`config.mk`:
```
export PLATFORM = asap7
export DESIGN_NAME = id_ex_stage_flat
export DESIGN_NICKNAME = d
export VERILOG_FILES = /design/src/rtl/id_ex_stage_if.sv /design/src/rtl/id_ex_stage.sv /design/src/flat_wrapper.sv
export SDC_FILE = /design/constraint.sdc
export NUM_CORES = 1
export LEC_CHECK = 0
export ABC_AREA = 1
export BUFFER_PORTS_ARGS = -buffer_cell BUFx4_ASAP7_75t_R
export CORE_MARGIN = 1.2
export CORE_UTILIZATION = 46
export CORNER = TC
export DETAILED_ROUTE_END_ITERATION = 16
export GPL_TIMING_DRIVEN = 0
export PLACE_DENSITY = 0.9
export SYNTH_ARGS = -nofsm -noshare
export SYNTH_HDL_FRONTEND = slang
export SYNTH_SLANG_ARGS = --single-unit
```
`constraint.sdc`:
```
# times in ps, capacitances in fF
create_clock -name clk_i -period 230 [get_ports clk_i]
set_clock_uncertainty 10 [all_clocks]
set_input_delay 23 -clock clk_i [delete_from_list [all_inputs] [get_ports clk_i]]
set_output_delay 23 -clock clk_i [all_outputs]
set_load 5 [all_outputs]
```
`src/rtl/id_ex_stage_if.sv`:
```
// ID/EX stage bundle: decoded instruction, forwarding taps, ALU/EX-MEM outputs.
// master drives the *_i side (decode/hazard), slave is the stage itself.
interface id_ex_stage_if #(
  parameter int DATA_W = 32
);
  logic              stall_i;
  logic              flush_i;
  logic              valid_i;
  logic [3:0]        alu_ctrl_i;
  logic [DATA_W-1:0] rs1_data_i;
  logic [DATA_W-1:0] rs2_data_i;
  logic [DATA_W-1:0] imm_i;
  logic [4:0]        rs1_addr_i;
  logic [4:0]        rs2_addr_i;
  logic [4:0]        rd_addr_i;
  logic              alu_src_i;
  logic              reg_write_i;
  logic              mem_to_reg_i;
  logic              mem_read_i;
  logic              mem_write_i;
  logic [4:0]        exmem_rd_i;
  logic [4:0]        memwb_rd_i;
  logic              exmem_reg_write_i;
  logic              memwb_reg_write_i;
  logic [DATA_W-1:0] exmem_data_i;
  logic [DATA_W-1:0] memwb_data_i;
  logic [DATA_W-1:0] alu_data1_o;
  logic [DATA_W-1:0] alu_data2_o;
  logic [3:0]        alu_ctrl_o;
  logic [DATA_W-1:0] store_data_o;
  logic [4:0]        rd_addr_o;
  logic              reg_write_o;
  logic              mem_to_reg_o;
  logic              mem_read_o;
  logic              mem_write_o;
  logic              valid_o;
  logic              busy_o;

  modport master (
    output stall_i, flush_i, valid_i, alu_ctrl_i,
    output rs1_data_i, rs2_data_i, imm_i,
    output rs1_addr_i, rs2_addr_i, rd_addr_i,
    output alu_src_i, reg_write_i, mem_to_reg_i,
    output mem_read_i, mem_write_i,
    output exmem_rd_i, memwb_rd_i,
    output exmem_reg_write_i, memwb_reg_write_i,
    output exmem_data_i, memwb_data_i,
    input  alu_data1_o, alu_data2_o, alu_ctrl_o,
    input  store_data_o, rd_addr_o, reg_write_o,
    input  mem_to_reg_o, mem_read_o, mem_write_o,
    input  valid_o, busy_o
  );

  modport slave (
    input  stall_i, flush_i, valid_i, alu_ctrl_i,
    input  rs1_data_i, rs2_data_i, imm_i,
    input  rs1_addr_i, rs2_addr_i, rd_addr_i,
    input  alu_src_i, reg_write_i, mem_to_reg_i,
    input  mem_read_i, mem_write_i,
    input  exmem_rd_i, memwb_rd_i,
    input  exmem_reg_write_i, memwb_reg_write_i,
    input  exmem_data_i, memwb_data_i,
    output alu_data1_o, alu_data2_o, alu_ctrl_o,
    output store_data_o, rd_addr_o, reg_write_o,
    output mem_to_reg_o, mem_read_o, mem_write_o,
    output valid_o, busy_o
  );
endinterface

```
`src/rtl/id_ex_stage.sv`:
```
// ID/EX register with operand forwarding and multicycle MUL hold.
// ID_EX_FORWARD_EN builds the forwarding muxes and hold-time refresh.
module id_ex_stage #(
  parameter int DATA_W  = 32,
  parameter int MUL_LAT = 3
) (
  input logic         clk_i,
  input logic         rst_i,
  id_ex_stage_if.slave bus
);
  localparam int CW = (MUL_LAT > 1) ? $clog2(MUL_LAT) : 1;
  localparam logic [3:0] OP_MUL = 4'b0101;

  logic              valid_q;
  logic [3:0]        ctrl_q;
  logic [DATA_W-1:0] rs1_q;
  logic [DATA_W-1:0] rs2_q;
  logic [DATA_W-1:0] imm_q;
  logic [4:0]        rs1a_q;
  logic [4:0]        rs2a_q;
  logic [4:0]        rd_q;
  logic              alu_src_q;
  logic              reg_write_q;
  logic              mem_to_reg_q;
  logic              mem_read_q;
  logic              mem_write_q;
  logic [CW-1:0]     cnt_q;

  logic              busy;
  logic              cap;
  logic              is_mul;
  logic [DATA_W-1:0] fwd1;
  logic [DATA_W-1:0] fwd2;

  assign busy   = (cnt_q != '0);
  assign cap    = bus.valid_i;
  assign is_mul = bus.valid_i && (bus.alu_ctrl_i == OP_MUL);

`ifdef ID_EX_FORWARD_EN
  logic ex_hit1, ex_hit2, wb_hit1, wb_hit2;

  always_comb begin
    ex_hit1 = bus.exmem_reg_write_i && (bus.exmem_rd_i != 5'd0)
              && (bus.exmem_rd_i == rs1a_q);
    ex_hit2 = bus.exmem_reg_write_i && (bus.exmem_rd_i != 5'd0)
              && (bus.exmem_rd_i == rs2a_q);
    wb_hit1 = bus.memwb_reg_write_i && (bus.memwb_rd_i != 5'd0)
              && (bus.memwb_rd_i == rs1a_q);
    wb_hit2 = bus.memwb_reg_write_i && (bus.memwb_rd_i != 5'd0)
              && (bus.memwb_rd_i == rs2a_q);
    fwd1 = rs1_q;
    fwd2 = rs2_q;
    unique case (1'b1)
      ex_hit1: fwd1 = bus.exmem_data_i;
      wb_hit1: fwd1 = bus.memwb_data_i;
      default: fwd1 = rs1_q;
    endcase
    unique case (1'b1)
      ex_hit2: fwd2 = bus.exmem_data_i;
      wb_hit2: fwd2 = bus.memwb_data_i;
      default: fwd2 = rs2_q;
    endcase
  end
`else
  logic unused_fwd;

  assign unused_fwd = ^{bus.exmem_rd_i, bus.memwb_rd_i,
                        bus.exmem_reg_write_i, bus.memwb_reg_write_i,
                        bus.exmem_data_i, bus.memwb_data_i};
  assign fwd1 = rs1_q;
  assign fwd2 = rs2_q;
`endif

  always_ff @(posedge clk_i or negedge rst_i) begin
    if (!rst_i) begin
      valid_q      <= 1'b0;
      ctrl_q       <= 4'd0;
      rs1_q        <= '0;
      rs2_q        <= '0;
      imm_q        <= '0;
      rs1a_q       <= 5'd0;
      rs2a_q       <= 5'd0;
      rd_q         <= 5'd0;
      alu_src_q    <= 1'b0;
      reg_write_q  <= 1'b0;
      mem_to_reg_q <= 1'b0;
      mem_read_q   <= 1'b0;
      mem_write_q  <= 1'b0;
      cnt_q        <= '0;
    end else if (bus.flush_i) begin
      valid_q      <= 1'b0;
      ctrl_q       <= 4'd0;
      rs1_q        <= bus.rs1_data_i;
      rs2_q        <= bus.rs2_data_i;
      imm_q        <= bus.imm_i;
      rs1a_q       <= bus.rs1_addr_i;
      rs2a_q       <= bus.rs2_addr_i;
      rd_q         <= 5'd0;
      alu_src_q    <= 1'b0;
      reg_write_q  <= 1'b0;
      mem_to_reg_q <= 1'b0;
      mem_read_q   <= 1'b0;
      mem_write_q  <= 1'b0;
      cnt_q        <= '0;
    end else if (busy || bus.stall_i) begin
      if (busy)
        cnt_q <= cnt_q - 1'b1;
`ifdef ID_EX_FORWARD_EN
      // latch forwarded values so they outlive the producer
      rs1_q <= fwd1;
      rs2_q <= fwd2;
`endif
    end else begin
      valid_q      <= cap;
      ctrl_q       <= cap ? bus.alu_ctrl_i : 4'd0;
      rs1_q        <= bus.rs1_data_i;
      rs2_q        <= bus.rs2_data_i;
      imm_q        <= bus.imm_i;
      rs1a_q       <= bus.rs1_addr_i;
      rs2a_q       <= bus.rs2_addr_i;
      rd_q         <= cap ? bus.rd_addr_i : 5'd0;
      alu_src_q    <= cap & bus.alu_src_i;
      reg_write_q  <= cap & bus.reg_write_i;
      mem_to_reg_q <= cap & bus.mem_to_reg_i;
      mem_read_q   <= cap & bus.mem_read_i;
      mem_write_q  <= cap & bus.mem_write_i;
      cnt_q        <= is_mul ? CW'(MUL_LAT - 1) : '0;
    end
  end

  assign bus.alu_data1_o  = fwd1;
  assign bus.alu_data2_o  = alu_src_q ? imm_q : fwd2;
  assign bus.store_data_o = fwd2;
  assign bus.alu_ctrl_o   = ctrl_q;
  assign bus.rd_addr_o    = rd_q;
  assign bus.reg_write_o  = reg_write_q;
  assign bus.mem_to_reg_o = mem_to_reg_q;
  assign bus.mem_read_o   = mem_read_q;
  assign bus.mem_write_o  = mem_write_q;
  assign bus.busy_o       = busy;
  assign bus.valid_o      = valid_q & ~busy;
endmodule

```
`src/flat_wrapper.sv`:
```
// flat-port wrapper written by rule: the top's interface ports become plain ports
module id_ex_stage_flat 
#(
  parameter int DATA_W  = 32,
  parameter int MUL_LAT = 3
)
  (clk_i, rst_i, bus_stall_i, bus_flush_i, bus_valid_i, bus_alu_ctrl_i, bus_rs1_data_i, bus_rs2_data_i, bus_imm_i, bus_rs1_addr_i, bus_rs2_addr_i, bus_rd_addr_i, bus_alu_src_i, bus_reg_write_i, bus_mem_to_reg_i, bus_mem_read_i, bus_mem_write_i, bus_exmem_rd_i, bus_memwb_rd_i, bus_exmem_reg_write_i, bus_memwb_reg_write_i, bus_exmem_data_i, bus_memwb_data_i, bus_alu_data1_o, bus_alu_data2_o, bus_alu_ctrl_o, bus_store_data_o, bus_rd_addr_o, bus_reg_write_o, bus_mem_to_reg_o, bus_mem_read_o, bus_mem_write_o, bus_valid_o, bus_busy_o);
  id_ex_stage_if #(.DATA_W(DATA_W)) bus_i ();
  input logic clk_i;
  input logic rst_i;
  input wire logic [$bits(bus_i.stall_i)-1:0] bus_stall_i;
  input wire logic [$bits(bus_i.flush_i)-1:0] bus_flush_i;
  input wire logic [$bits(bus_i.valid_i)-1:0] bus_valid_i;
  input wire logic [$bits(bus_i.alu_ctrl_i)-1:0] bus_alu_ctrl_i;
  input wire logic [$bits(bus_i.rs1_data_i)-1:0] bus_rs1_data_i;
  input wire logic [$bits(bus_i.rs2_data_i)-1:0] bus_rs2_data_i;
  input wire logic [$bits(bus_i.imm_i)-1:0] bus_imm_i;
  input wire logic [$bits(bus_i.rs1_addr_i)-1:0] bus_rs1_addr_i;
  input wire logic [$bits(bus_i.rs2_addr_i)-1:0] bus_rs2_addr_i;
  input wire logic [$bits(bus_i.rd_addr_i)-1:0] bus_rd_addr_i;
  input wire logic [$bits(bus_i.alu_src_i)-1:0] bus_alu_src_i;
  input wire logic [$bits(bus_i.reg_write_i)-1:0] bus_reg_write_i;
  input wire logic [$bits(bus_i.mem_to_reg_i)-1:0] bus_mem_to_reg_i;
  input wire logic [$bits(bus_i.mem_read_i)-1:0] bus_mem_read_i;
  input wire logic [$bits(bus_i.mem_write_i)-1:0] bus_mem_write_i;
  input wire logic [$bits(bus_i.exmem_rd_i)-1:0] bus_exmem_rd_i;
  input wire logic [$bits(bus_i.memwb_rd_i)-1:0] bus_memwb_rd_i;
  input wire logic [$bits(bus_i.exmem_reg_write_i)-1:0] bus_exmem_reg_write_i;
  input wire logic [$bits(bus_i.memwb_reg_write_i)-1:0] bus_memwb_reg_write_i;
  input wire logic [$bits(bus_i.exmem_data_i)-1:0] bus_exmem_data_i;
  input wire logic [$bits(bus_i.memwb_data_i)-1:0] bus_memwb_data_i;
  output wire logic [$bits(bus_i.alu_data1_o)-1:0] bus_alu_data1_o;
  output wire logic [$bits(bus_i.alu_data2_o)-1:0] bus_alu_data2_o;
  output wire logic [$bits(bus_i.alu_ctrl_o)-1:0] bus_alu_ctrl_o;
  output wire logic [$bits(bus_i.store_data_o)-1:0] bus_store_data_o;
  output wire logic [$bits(bus_i.rd_addr_o)-1:0] bus_rd_addr_o;
  output wire logic [$bits(bus_i.reg_write_o)-1:0] bus_reg_write_o;
  output wire logic [$bits(bus_i.mem_to_reg_o)-1:0] bus_mem_to_reg_o;
  output wire logic [$bits(bus_i.mem_read_o)-1:0] bus_mem_read_o;
  output wire logic [$bits(bus_i.mem_write_o)-1:0] bus_mem_write_o;
  output wire logic [$bits(bus_i.valid_o)-1:0] bus_valid_o;
  output wire logic [$bits(bus_i.busy_o)-1:0] bus_busy_o;
  assign bus_i.stall_i = bus_stall_i;
  assign bus_i.flush_i = bus_flush_i;
  assign bus_i.valid_i = bus_valid_i;
  assign bus_i.alu_ctrl_i = bus_alu_ctrl_i;
  assign bus_i.rs1_data_i = bus_rs1_data_i;
  assign bus_i.rs2_data_i = bus_rs2_data_i;
  assign bus_i.imm_i = bus_imm_i;
  assign bus_i.rs1_addr_i = bus_rs1_addr_i;
  assign bus_i.rs2_addr_i = bus_rs2_addr_i;
  assign bus_i.rd_addr_i = bus_rd_addr_i;
  assign bus_i.alu_src_i = bus_alu_src_i;
  assign bus_i.reg_write_i = bus_reg_write_i;
  assign bus_i.mem_to_reg_i = bus_mem_to_reg_i;
  assign bus_i.mem_read_i = bus_mem_read_i;
  assign bus_i.mem_write_i = bus_mem_write_i;
  assign bus_i.exmem_rd_i = bus_exmem_rd_i;
  assign bus_i.memwb_rd_i = bus_memwb_rd_i;
  assign bus_i.exmem_reg_write_i = bus_exmem_reg_write_i;
  assign bus_i.memwb_reg_write_i = bus_memwb_reg_write_i;
  assign bus_i.exmem_data_i = bus_exmem_data_i;
  assign bus_i.memwb_data_i = bus_memwb_data_i;
  assign bus_alu_data1_o = bus_i.alu_data1_o;
  assign bus_alu_data2_o = bus_i.alu_data2_o;
  assign bus_alu_ctrl_o = bus_i.alu_ctrl_o;
  assign bus_store_data_o = bus_i.store_data_o;
  assign bus_rd_addr_o = bus_i.rd_addr_o;
  assign bus_reg_write_o = bus_i.reg_write_o;
  assign bus_mem_to_reg_o = bus_i.mem_to_reg_o;
  assign bus_mem_read_o = bus_i.mem_read_o;
  assign bus_mem_write_o = bus_i.mem_write_o;
  assign bus_valid_o = bus_i.valid_o;
  assign bus_busy_o = bus_i.busy_o;
  id_ex_stage #(.DATA_W(DATA_W), .MUL_LAT(MUL_LAT)) u_core (.clk_i(clk_i), .rst_i(rst_i), .bus(bus_i));
endmodule
```
==> impl_metrics.tcl, run 1 <==
set metrics [dict create \
    fin_total_pwr_mw 2.06 \
    cts_sinks 113 \
    clk_root_buffer_cell "BUFx4" \
    worst_ep_required_time_ps 197 \
    power.density_nw_per_um2 11100 \
    drt.antenna.violating_nets 0 \
    worst_r2r_startpoint "u_core.cnt_q[1]$_DFFE_PN0P_" \
    min_delay_worst_endpoint "u_core.cnt_q[1]$_DFFE_PN0P_" \
    max-slew-margin-rel 0.695 \
    drt_iter0_markers 96 \
    layout-drive-gt1-share 0.699 \
    timing.final.max_slew_violations 0 \
    gr-usage-all-layers 0.134 \
    overall_via_count_from_detail_route 9739 \
    worstMarginPinSlew_ps 97.7 \
    hpwlAfterDp_mm 1.68 \
    row_count 53 \
    violations "setup timing" \
    routed-wl-m3_mm 2.23 \
    synth_warnings 1 \
    post-route-period-util 1.33 \
    synthDominantAreaCellType "DFFASRHQNx1" \
    peak_fanout_along_the_critical_path 7 \
    io_buffer_count 225 \
    postPlaceCellArea_um2 129 \
    initial_cell_density_of_the_core 0.471 \
    hold_path.startpoint "bus_alu_ctrl_i[3]" \
    first_pass_iters 5 \
    status "finished with violations" \
    synthesis.area_um2 97.5 \
    avgSynthCellArea_um2 0.143 \
    routed-wl-m4_um 449 \
    end_kind "output pin" \
    cts_buffers 17 \
    maximum_number_of_pins_on_one_net_before_global_route_repair 114 \
    cp_data_arrival_time_ps 274 \
    p_leak_nw 170 \
    drt_drc_violations_left 0 \
    regToRegSetupSlack_ps -53 \
    antennaDiodeCount 0 \
    avgRoutedWirePerCell_um 2.48 \
    clkSlewWorstSetupHoldPaths_ps 14 \
    grt_pass1_vias 8872 \
    ir_worst_vdd_mv 4.79 \
    worstSetupPathType "flop to output pin" \
    grt_pass1_wl_mm 4.78 \
    design.die.area_um2 288 \
    wl_m2_mm 1.09 \
    num-nets-final 1684 \
    grt_setup_unrepaired "true" \
    layout_min_cycle_time_ps 307 \
    fmax_mhz 3260 \
    synth.area.top_cells "DFFASRHQNx1 (44%), NAND2x2 (21%), NAND2x1 (17%), INVx1 (5.1%), NOR2x1 (3.1%)" \
    tritoncts "done" \
    timing.setup.tns_ps -6797 \
    gp_congestion 0.546 \
    postSynthCellCount 684 \
    final_cell_area_um2 186 \
    worstSkewPairLatency_ps 82 \
    min_path_type "input port to flop" \
    route.detailed.vias_per_inst 6.08 \
    synth.yosys.seq_area_share 0.439 \
    cts_max_level 4 \
    timing.max_cap.violations 0 \
    register_bit_count_reported_by_yosys 113 \
    pre_cts_ws_ps -33.0 \
    core_region_area_um2 207 \
    yosys.cell_types.count 18 \
    hold_viol_final 0 \
    ctsLongestPathBuffers 2 \
    r2r_cells 10 \
    area_growth_syn_to_layout_pct 91.2 \
    drt-total-wl_mm 3.97 \
    die-width_um 17.0 \
    ios 312 \
    die_y_um 17.0 \
    worstReg2RegEnd "u_core.bus.store_data_o[1]$_DFFE_PN0P_" \
    finalSetupViolCount 145 \
    grt.overflow.total 0 \
    finalWorstSetupSlack_ps -77.0 \
    area_share_of_the_largest_cell_type_after_synthesis 0.439 \
    min_delay_path_depth 6 \
    cp-start-kind "flop" \
]
-- what timing repair did --
action / 4_1_cts / 5_1_grt
setup buffers: 26 / 72
pin swaps: 128 / 121
setup endpoints to repair: 137 / 209
hold buffers: 242 / 90
endpoints found under the hold margin: 178 / 117
cloned: 20 / 8
resized for setup: 235 / 199
-- cells in the final DEF (no fill, tap or decap), types with 2 or more instances in the layout --
cell and count:
AND3x1 15, AO21x1 32, BUFx10 20, BUFx12f 50, BUFx2 335, BUFx24 2, BUFx3 66, BUFx4 172
BUFx4f 20, BUFx6f 57, BUFx8 5, DFFASRHQNx1 113, INVx1 56, INVx2 59, INVx3 3, INVx4 3
NAND2x1 98, NAND2x2 234, NOR2x1 18, NOR2x2 17, OAI21x1 3, TIEHIx1 113
-- cell type report --
cell class                      count  area [µm²]
Buffer                             27        6.12
Inverter                          115        5.89
Tie cell                          113        4.94
Clock inverter                      6       0.481
Tap cell                          106        3.09
Fill cell                         572        20.7
Clock buffer                       26        4.93
Sequential cell                   113        42.8
Multi-Input combinational cell    422        51.8
Timing Repair Buffer              674        66.3
-- worst max-delay path, cell delays in order (launching register included) --
cell	delay, ps
DFFASRHQNx1	67
BUFx6f	33
BUFx12f	26
NOR2x2	12
AO21x1	27
BUFx6f	21
-- flip-flops by register name, indices dropped and copies added, names as in the netlist, 2 cells and up --
register                 count
u_core.bus.rd_addr_o         5
u_core.bus.store_data_o     32
u_core.bus.alu_ctrl_o        4
u_core.imm_q                32
u_core.cnt_q                 2
u_core.bus.alu_data1_o      32
-- metal layers --
| layer | GRT usage | part of all wire | vias to the layer above |
|---|---|---|---|
| M6 | 0 | 0 | 2 |
| M5 | 0.0380 | 0.049 | 2 |
| M3 | 0.313 | 0.56 | 874 |
| M4 | 0.0438 | 0.11 | 200 |
| M1 | - | - | 3452 |
| M7 | 0 | 0.00076 | - |
| M2 | 0.253 | 0.27 | 5209 |
-- report_power, final --
part | switching (mW) | internal, mW
Sequential | 0.0342 | 0.500
Clock | 0.270 | 0.444
Combinational | 0.414 | 0.400
-- per-stage QoR --
stage / hold WS [ps] / utilization / instances
after floorplan: -8.16 / - / 796
after global placement: 41.4 / 0.625 / 1127
after detailed placement: 41.6 / 0.625 / 1127
after CTS: -10.8 / 0.807 / 1447
after global routing: 4.58 / 0.900 / 1602
final: 6.15 / 0.900 / 1602
-- worst max path at each step --
stage	startpoint	end	slack, ps	depth (start not counted)
final	u_core.alu_src_q$_DFFE_PN0P_	bus_alu_data2_o[19]	-77	5
after global routing	u_core.alu_src_q$_DFFE_PN0P_	bus_alu_data2_o[10]	-85	5
after CTS	u_core.alu_src_q$_DFFE_PN0P_	bus_alu_data2_o[27]	-73	4
after detailed placement	u_core.cnt_q[1]$_DFFE_PN0P_	u_core.bus.store_data_o[24]$_DFFE_PN0P_	-33	6
after global placement	u_core.cnt_q[1]$_DFFE_PN0P_	u_core.bus.store_data_o[25]$_DFFE_PN0P_	-31	6
after floorplan	u_core.cnt_q[0]$_DFFE_PN0P_	u_core.valid_q$_DFFE_PN0P_	-10	5
-- kinds of logic after synthesis --
group	after synthesis	synth area share
other	1	0.000449
AND/OR/NAND/NOR	386	0.430
flip-flops	113	0.439
buffers and inverters	148	0.0963
AO/OA/AOI/OAI	36	0.0335
-- synthesized netlist by cell type --
| cell | instances |
|---|---|
| AOI21x1 | 1 |
| NAND2x1 | 193 |
| OAI21x1 | 3 |
| DFFASRHQNx1 | 113 |
| NAND3x1 | 1 |
| INVx2 | 1 |
| TIEHIx1 | 1 |
| BUFx12f | 9 |
| BUFx2 | 12 |
| BUFx3 | 11 |
| AND3x1 | 15 |
| BUFx6f | 1 |
| AO21x1 | 32 |
| AND2x2 | 2 |
| INVx1 | 114 |
| OR3x1 | 1 |
| NAND2x2 | 139 |
| NOR2x1 | 35 |
Note: power is estimated with default switching activity, not from simulation.
==> run 2: changes to the inputs <==
--- a/config.mk
+++ b/config.mk
@@ -7,12 +7,14 @@
 export LEC_CHECK = 0
 export ABC_AREA = 1
 export BUFFER_PORTS_ARGS = -buffer_cell BUFx4_ASAP7_75t_R
+export CELL_PAD_IN_SITES_DETAIL_PLACEMENT = 0
+export CELL_PAD_IN_SITES_GLOBAL_PLACEMENT = 1
 export CORE_MARGIN = 1.2
-export CORE_UTILIZATION = 46
+export CORE_UTILIZATION = 39
 export CORNER = TC
 export DETAILED_ROUTE_END_ITERATION = 16
 export GPL_TIMING_DRIVEN = 0
-export PLACE_DENSITY = 0.9
+export PLACE_DENSITY = 0.93
 export SYNTH_ARGS = -nofsm -noshare
 export SYNTH_HDL_FRONTEND = slang
 export SYNTH_SLANG_ARGS = --single-unit
==> constraint.sdc (replaced) <==
# times in ps, capacitances in fF
create_clock -name clk_i -period 340 [get_ports clk_i]
set_clock_uncertainty 10 [all_clocks]
set_input_delay 34 -clock clk_i [delete_from_list [all_inputs] [get_ports clk_i]]
set_output_delay 34 -clock clk_i [all_outputs]
set_load 5 [all_outputs]
==> impl_metrics.tcl, run 2 (synthesis gave the netlist of run 1 again) <==
set metrics [dict create \
    status "complete, no violations" \
    drt_drc_violations_left 0 \
    power.share.switching 0.338 \
    die-width_um 18.2 \
    grt_setup_unrepaired "false" \
    critical-path-max-stage-delay_ps 58 \
    initial_cell_density_of_the_core 0.403 \
    overall_via_count_from_detail_route 7608 \
    design.die.area_um2 332 \
    cp-start-kind "flop" \
    core_region_area_um2 242 \
    cts_max_level 4 \
    worst_r2r_startpoint "u_core.cnt_q[1]$_DFFE_PN0P_" \
    layout_commonest_cell "BUFx2" \
    route.detailed.vias_per_inst 5.47 \
    num-nets-final 1466 \
    drt-total-wl_mm 2.43 \
    wl_m2_um 841 \
    min_path_type "input port to async pin" \
    hpwlAfterDp_mm 1.68 \
    internal_power_mw 0.800 \
    numPlacedInstances 1135 \
    clk_root_buffer_cell "BUFx4" \
    clkSlewWorstSetupHoldPaths_ps 14 \
    die_y_um 18.2 \
    post-route-period-util 0.966 \
    portion_of_total_power_attributed_to_sequential_cells 0.291 \
    gr-usage-all-layers 0.0906 \
    fmax_mhz 3040 \
    ir_worst_vdd_mv 3.28 \
    final_cell_area_um2 151 \
    routed-wl-m3_mm 1.17 \
    layout-drive-gt1-share 0.514 \
    finalSetupViolCount 0 \
    grt.overflow.total 0 \
    drt_iter0_markers 135 \
    number_of_fill_cells 1196 \
    grt_pass1_vias 7642 \
    power.share.clock 0.376 \
    ctsLongestPathBuffers 2 \
    routed-wl-m4_um 323 \
    crit_path_start "u_core.alu_src_q$_DFFE_PN0P_" \
    cp_data_arrival_time_ps 284 \
    timing.final.max_slew_violations 0 \
    first_pass_iters 4 \
    postPlaceCellArea_um2 129 \
    share_comb_of_total_power 0.333 \
    layout.cells.most_common_list "BUFx2 (235), BUFx4 (226), NAND2x1 (193), NAND2x2 (139), INVx1 (114)" \
    peak_fanout_along_the_critical_path 10 \
    fin_worst_hold_slack_ps 1.03 \
    cts_buffers 17 \
    maximum_number_of_pins_on_one_net_before_global_route_repair 114 \
    drt.antenna.violating_nets 0 \
    worstMarginPinSlew_ps 110 \
    p_leak_nw 115 \
    end_kind "output pin" \
    avgRoutedWirePerCell_um 1.74 \
    area_growth_syn_to_layout_pct 54.9 \
    gp_congestion 0.539 \
    row_count 57 \
    ios 312 \
    timing.max_cap.violations 0 \
    worstSkewPairLatency_ps 82 \
    netSwitchingPower_mw 0.408 \
    timing.setup.tns_ps 0 \
    worst_ep_required_time_ps 296 \
    tritoncts "done" \
    path_cells "BUFx3, BUFx4f, NOR2x1, AO21x1, BUFx4" \
    post_cts.repair.setup_buffers 0 \
    timing.critical_path.slowest_stage_cell "DFFASRHQNx1" \
    antennaDiodeCount 0 \
    hold_viol_final 0 \
    post_layout_nonfiller_instances 1392 \
    worstSetupPathType "flop to output pin" \
    cts_sinks 113 \
    io_buffer_count 225 \
    power.density_nw_per_um2 8000 \
    grt_pass1_wl_mm 3.81 \
    fin_total_pwr_mw 1.21 \
    max-slew-margin-rel 0.655 \
    layout_min_cycle_time_ps 328 \
]
==> run 2: changes by cell type in the layout (fill, tap and decap cells not counted), moves of 18 or more <==
cell / previous run / this run
BUFx12f: 50 / 9
BUFx2: 335 / 235
BUFx3: 66 / 12
BUFx4: 172 / 226
BUFx4f: 20 / 2
BUFx6f: 57 / 1
INVx1: 56 / 114
INVx2: 59 / 1
NAND2x1: 98 / 193
NAND2x2: 234 / 139
==> run 2: metrics by stage <==
step	utilization	setup WS, ps
finish	0.624	11.5
floorplan	-	98.3
CTS	0.620	0.761
detailed placement	0.532	73.3
global placement	0.532	71.2
global route	0.624	0.927
==> run 2: layout make-up <==
cell class,count,area (µm²),area share
Tie cell,113,4.94,0.0327
Buffer,33,4.45,0.0294
Inverter,115,5.04,0.0334
Sequential cell,113,42.8,0.284
Clock buffer,25,4.55,0.0301
Clock inverter,7,0.554,0.00367
Multi-Input combinational cell,422,45.2,0.299
Timing Repair Buffer,450,40.1,0.266
Tap cell,114,3.32,0.0220
==> run 2: final timing paths <==
| kind | endpoint | slack, ps | cells past startpoint |
|---|---|---|---|
| max in group asynchronous | u_core.imm_q[6]$_DFFE_PN0P_ | 268 | 4 |
| min | u_core.bus.store_data_o[4]$_DFFE_PN0P_ | 1 | 4 |
| min reg2reg | u_core.valid_q$_DFFE_PN0P_ | 50 | 1 |
| max | bus_alu_data2_o[14] | 12 | 5 |
| max reg2reg | u_core.bus.store_data_o[24]$_DFFE_PN0P_ | 75 | 6 |
| min in group clk_i | u_core.bus.rd_addr_o[0]$_DFFE_PN0P_ | 3 | 5 |
==> run 2: repair_timing <==
action,4_1_cts,5_1_grt
setup endpoints to repair,18,30
gates resized for setup,4,1
hold buffers,219,4
endpoints found under the hold margin,112,22
==> run 2: layer usage <==
layer | share of wire | GRT usage | vias to the layer above
M7 | 0 | 0 | -
M5 | 0.038 | 0.0241 | 0
M6 | 0 | 0 | 0
M2 | 0.35 | 0.189 | 4020
M4 | 0.13 | 0.0482 | 105
M1 | - | - | 3016
M3 | 0.48 | 0.184 | 467
==> run 2: power groups by stage <==
stage                     logic (mW)  clock network (mW)  registers, mW
final                          0.402               0.454          0.352
after global routing           0.419               0.472          0.353
after CTS                      0.399               0.459          0.352
after detailed placement       0.355                   0          0.358
after global placement         0.353                   0          0.358
after floorplan                0.226                   0          0.357
==> run 2: critical path, delay by kind of cell (launching register included) <==
kind | cells | cell delay (ps)
buffers and inverters | 3 | 99
AOI/OAI and AO/OA | 1 | 25
DFF | 1 | 58
and+or+nand+nor | 1 | 18
==> run 3: changes to the inputs <==
--- a/config.mk
+++ b/config.mk
@@ -7,14 +7,15 @@
 export LEC_CHECK = 0
 export ABC_AREA = 1
 export BUFFER_PORTS_ARGS = -buffer_cell BUFx4_ASAP7_75t_R
-export CELL_PAD_IN_SITES_DETAIL_PLACEMENT = 0
-export CELL_PAD_IN_SITES_GLOBAL_PLACEMENT = 1
+export CELL_PAD_IN_SITES_DETAIL_PLACEMENT = 2
+export CELL_PAD_IN_SITES_GLOBAL_PLACEMENT = 2
 export CORE_MARGIN = 1.2
-export CORE_UTILIZATION = 39
+export CORE_UTILIZATION = 31
 export CORNER = TC
 export DETAILED_ROUTE_END_ITERATION = 16
 export GPL_TIMING_DRIVEN = 0
-export PLACE_DENSITY = 0.93
+export PLACE_DENSITY = 0.92
+export REMOVE_ABC_BUFFERS = 1
 export SYNTH_ARGS = -nofsm -noshare
 export SYNTH_HDL_FRONTEND = slang
 export SYNTH_SLANG_ARGS = --single-unit
==> impl_metrics.tcl, run 3 (synthesis gave the netlist of run 1 again) <==
set metrics [dict create \
    antennaDiodeCount 0 \
    io_buffer_count 225 \
    area_growth_syn_to_layout_pct 59.3 \
    number_of_fill_cells 2096 \
    layout_min_cycle_time_ps 319 \
    status "complete, no violations" \
    ir_worst_vdd_mv 2.82 \
    cts_sinks 113 \
    routed-wl-m4_um 237 \
    ios 312 \
    worst_ep_required_time_ps 395 \
    gp_congestion 0.536 \
    max-slew-margin-rel 0.591 \
    end_kind "flop" \
    avgRoutedWirePerCell_um 2.44 \
    layout_commonest_cell "BUFx2" \
    cp_data_arrival_time_ps 374 \
    crit_buf_inv 3 \
    die_y_um 20.1 \
    drt_iter0_markers 82 \
    timing.critical_path.max_delay_family "buffers and inverters" \
    route.detailed.vias_per_inst 5.67 \
    p_leak_nw 122 \
    overall_via_count_from_detail_route 8158 \
    grt_setup_unrepaired "false" \
    drt_drc_violations_left 0 \
    fmax_mhz 3130 \
    multiInputGateArea_um2 45.2 \
    timing.critical_path.slowest_stage_cell "DFFASRHQNx1" \
    core_region_area_um2 310 \
    layout.cells.most_common_list "BUFx2 (252), BUFx4 (226), NAND2x1 (193), NAND2x2 (139), INVx1 (114)" \
    routed-wl-m3_mm 1.97 \
    design.die.area_um2 405 \
    post_cts_resized 0 \
    hpwlAfterDp_mm 2.00 \
    register_cell_area_after_layout_um2 42.8 \
    drt.antenna.violating_nets 0 \
    hold_viol_final 0 \
    timing.critical_path.mode_cell "BUFx10" \
    drt-total-wl_mm 3.50 \
    worstMarginPinSlew_ps 131 \
    min_path_type "input port to async pin" \
    wl_m2_mm 1.16 \
    numPlacedInstances 1149 \
    grt.overflow.total 0 \
    finalSetupViolCount 0 \
    first_pass_iters 4 \
    fin_total_pwr_mw 1.25 \
    tritoncts "done" \
    clkSlewWorstSetupHoldPaths_ps 14 \
    postPlaceCellArea_um2 131 \
    num-nets-final 1496 \
    initial_cell_density_of_the_core 0.315 \
    cts_buffers 17 \
    cts_max_level 4 \
    grt_pass1_wl_mm 5.27 \
    path_cells "AND2x2, AOI21x1, BUFx6f, BUFx10, BUFx10, NAND2x1, NAND2x2" \
    power.density_nw_per_um2 8060 \
    clk_root_buffer_cell "BUFx4" \
    timing.final.max_slew_violations 0 \
    row_count 65 \
    grt_pass1_vias 8664 \
    timing.max_cap.violations 0 \
    post_layout_nonfiller_instances 1438 \
    maximum_number_of_pins_on_one_net_before_global_route_repair 114 \
    worstSetupPathType "flop to flop" \
    die-width_um 20.1 \
    cp-start-kind "flop" \
    layout-drive-gt1-share 0.525 \
    critical-path-max-stage-delay_ps 76 \
    final_cell_area_um2 155 \
    crit_path_start "u_core.cnt_q[1]$_DFFE_PN0P_" \
    ctsLongestPathBuffers 2 \
    post-route-period-util 0.939 \
    worst_r2r_startpoint "u_core.cnt_q[1]$_DFFE_PN0P_" \
    peak_fanout_along_the_critical_path 12 \
    gr-usage-all-layers 0.105 \
    worstSkewPairLatency_ps 83 \
]
## run 3: timing repair
action / CTS / global route
setup buffers: 4 / 0
hold endpoints to repair: 122 / 50
hold buffers: 238 / 13
setup endpoints to repair: 37 / 0
## run 3: worst min-delay path, delay by kind of cell
family,cells,cell delay [ps]
buffers and inverters,4,91
## run 3: routing by layer
| metal | vias up | global-route usage | share of wire |
|---|---|---|---|
| M1 | 3076 | - | - |
| M2 | 4562 | 0.191 | 0.33 |
| M3 | 381 | 0.251 | 0.56 |
| M4 | 139 | 0.0387 | 0.068 |
| M5 | 0 | 0.0251 | 0.037 |
| M6 | 0 | 0 | 0 |
| M7 | - | 0 | 0 |
## run 3: through the flow
stage          worst slack (ps)  setup TNS [ps]  hold slack (ps)  utilization
3_3_place_gp               -724          -83332             48.7        0.403
6_report                   20.8               0             1.54        0.501
5_1_grt                    11.1               0           -0.647        0.501
3_5_place_dp              0.471               0             49.6        0.421
4_1_cts                    25.6               0           0.0381        0.496
2_1_floorplan              -595          -67230             2.84            -
## run 3: area by class of cell
cell class / count / area share
Multi-Input combinational cell: 422 / 0.291
Tap cell: 130 / 0.0244
Inverter: 115 / 0.0325
Tie cell: 113 / 0.0318
Clock buffer: 25 / 0.0304
Sequential cell: 113 / 0.276
Timing Repair Buffer: 513 / 0.310
Clock inverter: 7 / 0.00347
## run 3: worst paths after layout
kind	end	slack, ps	cells past startpoint
max reg2reg	u_core.bus.alu_data1_o[13]$_DFFE_PN0P_	21	7
min in group clk_i	u_core.imm_q[16]$_DFFE_PN0P_	3	5
min	u_core.imm_q[18]$_DFFE_PN0P_	2	4
min reg2reg	u_core.valid_q$_DFFE_PN0P_	49	1
max in group asynchronous	u_core.imm_q[10]$_DFFE_PN0P_	211	5
max	u_core.bus.alu_data1_o[13]$_DFFE_PN0P_	21	7
## run 3: power breakdown
group | internal [mW] | switching, mW | total (mW)
clock network | 0.289 | 0.183 | 0.472
registers | 0.338 | 0.0154 | 0.354
logic | 0.194 | 0.233 | 0.427
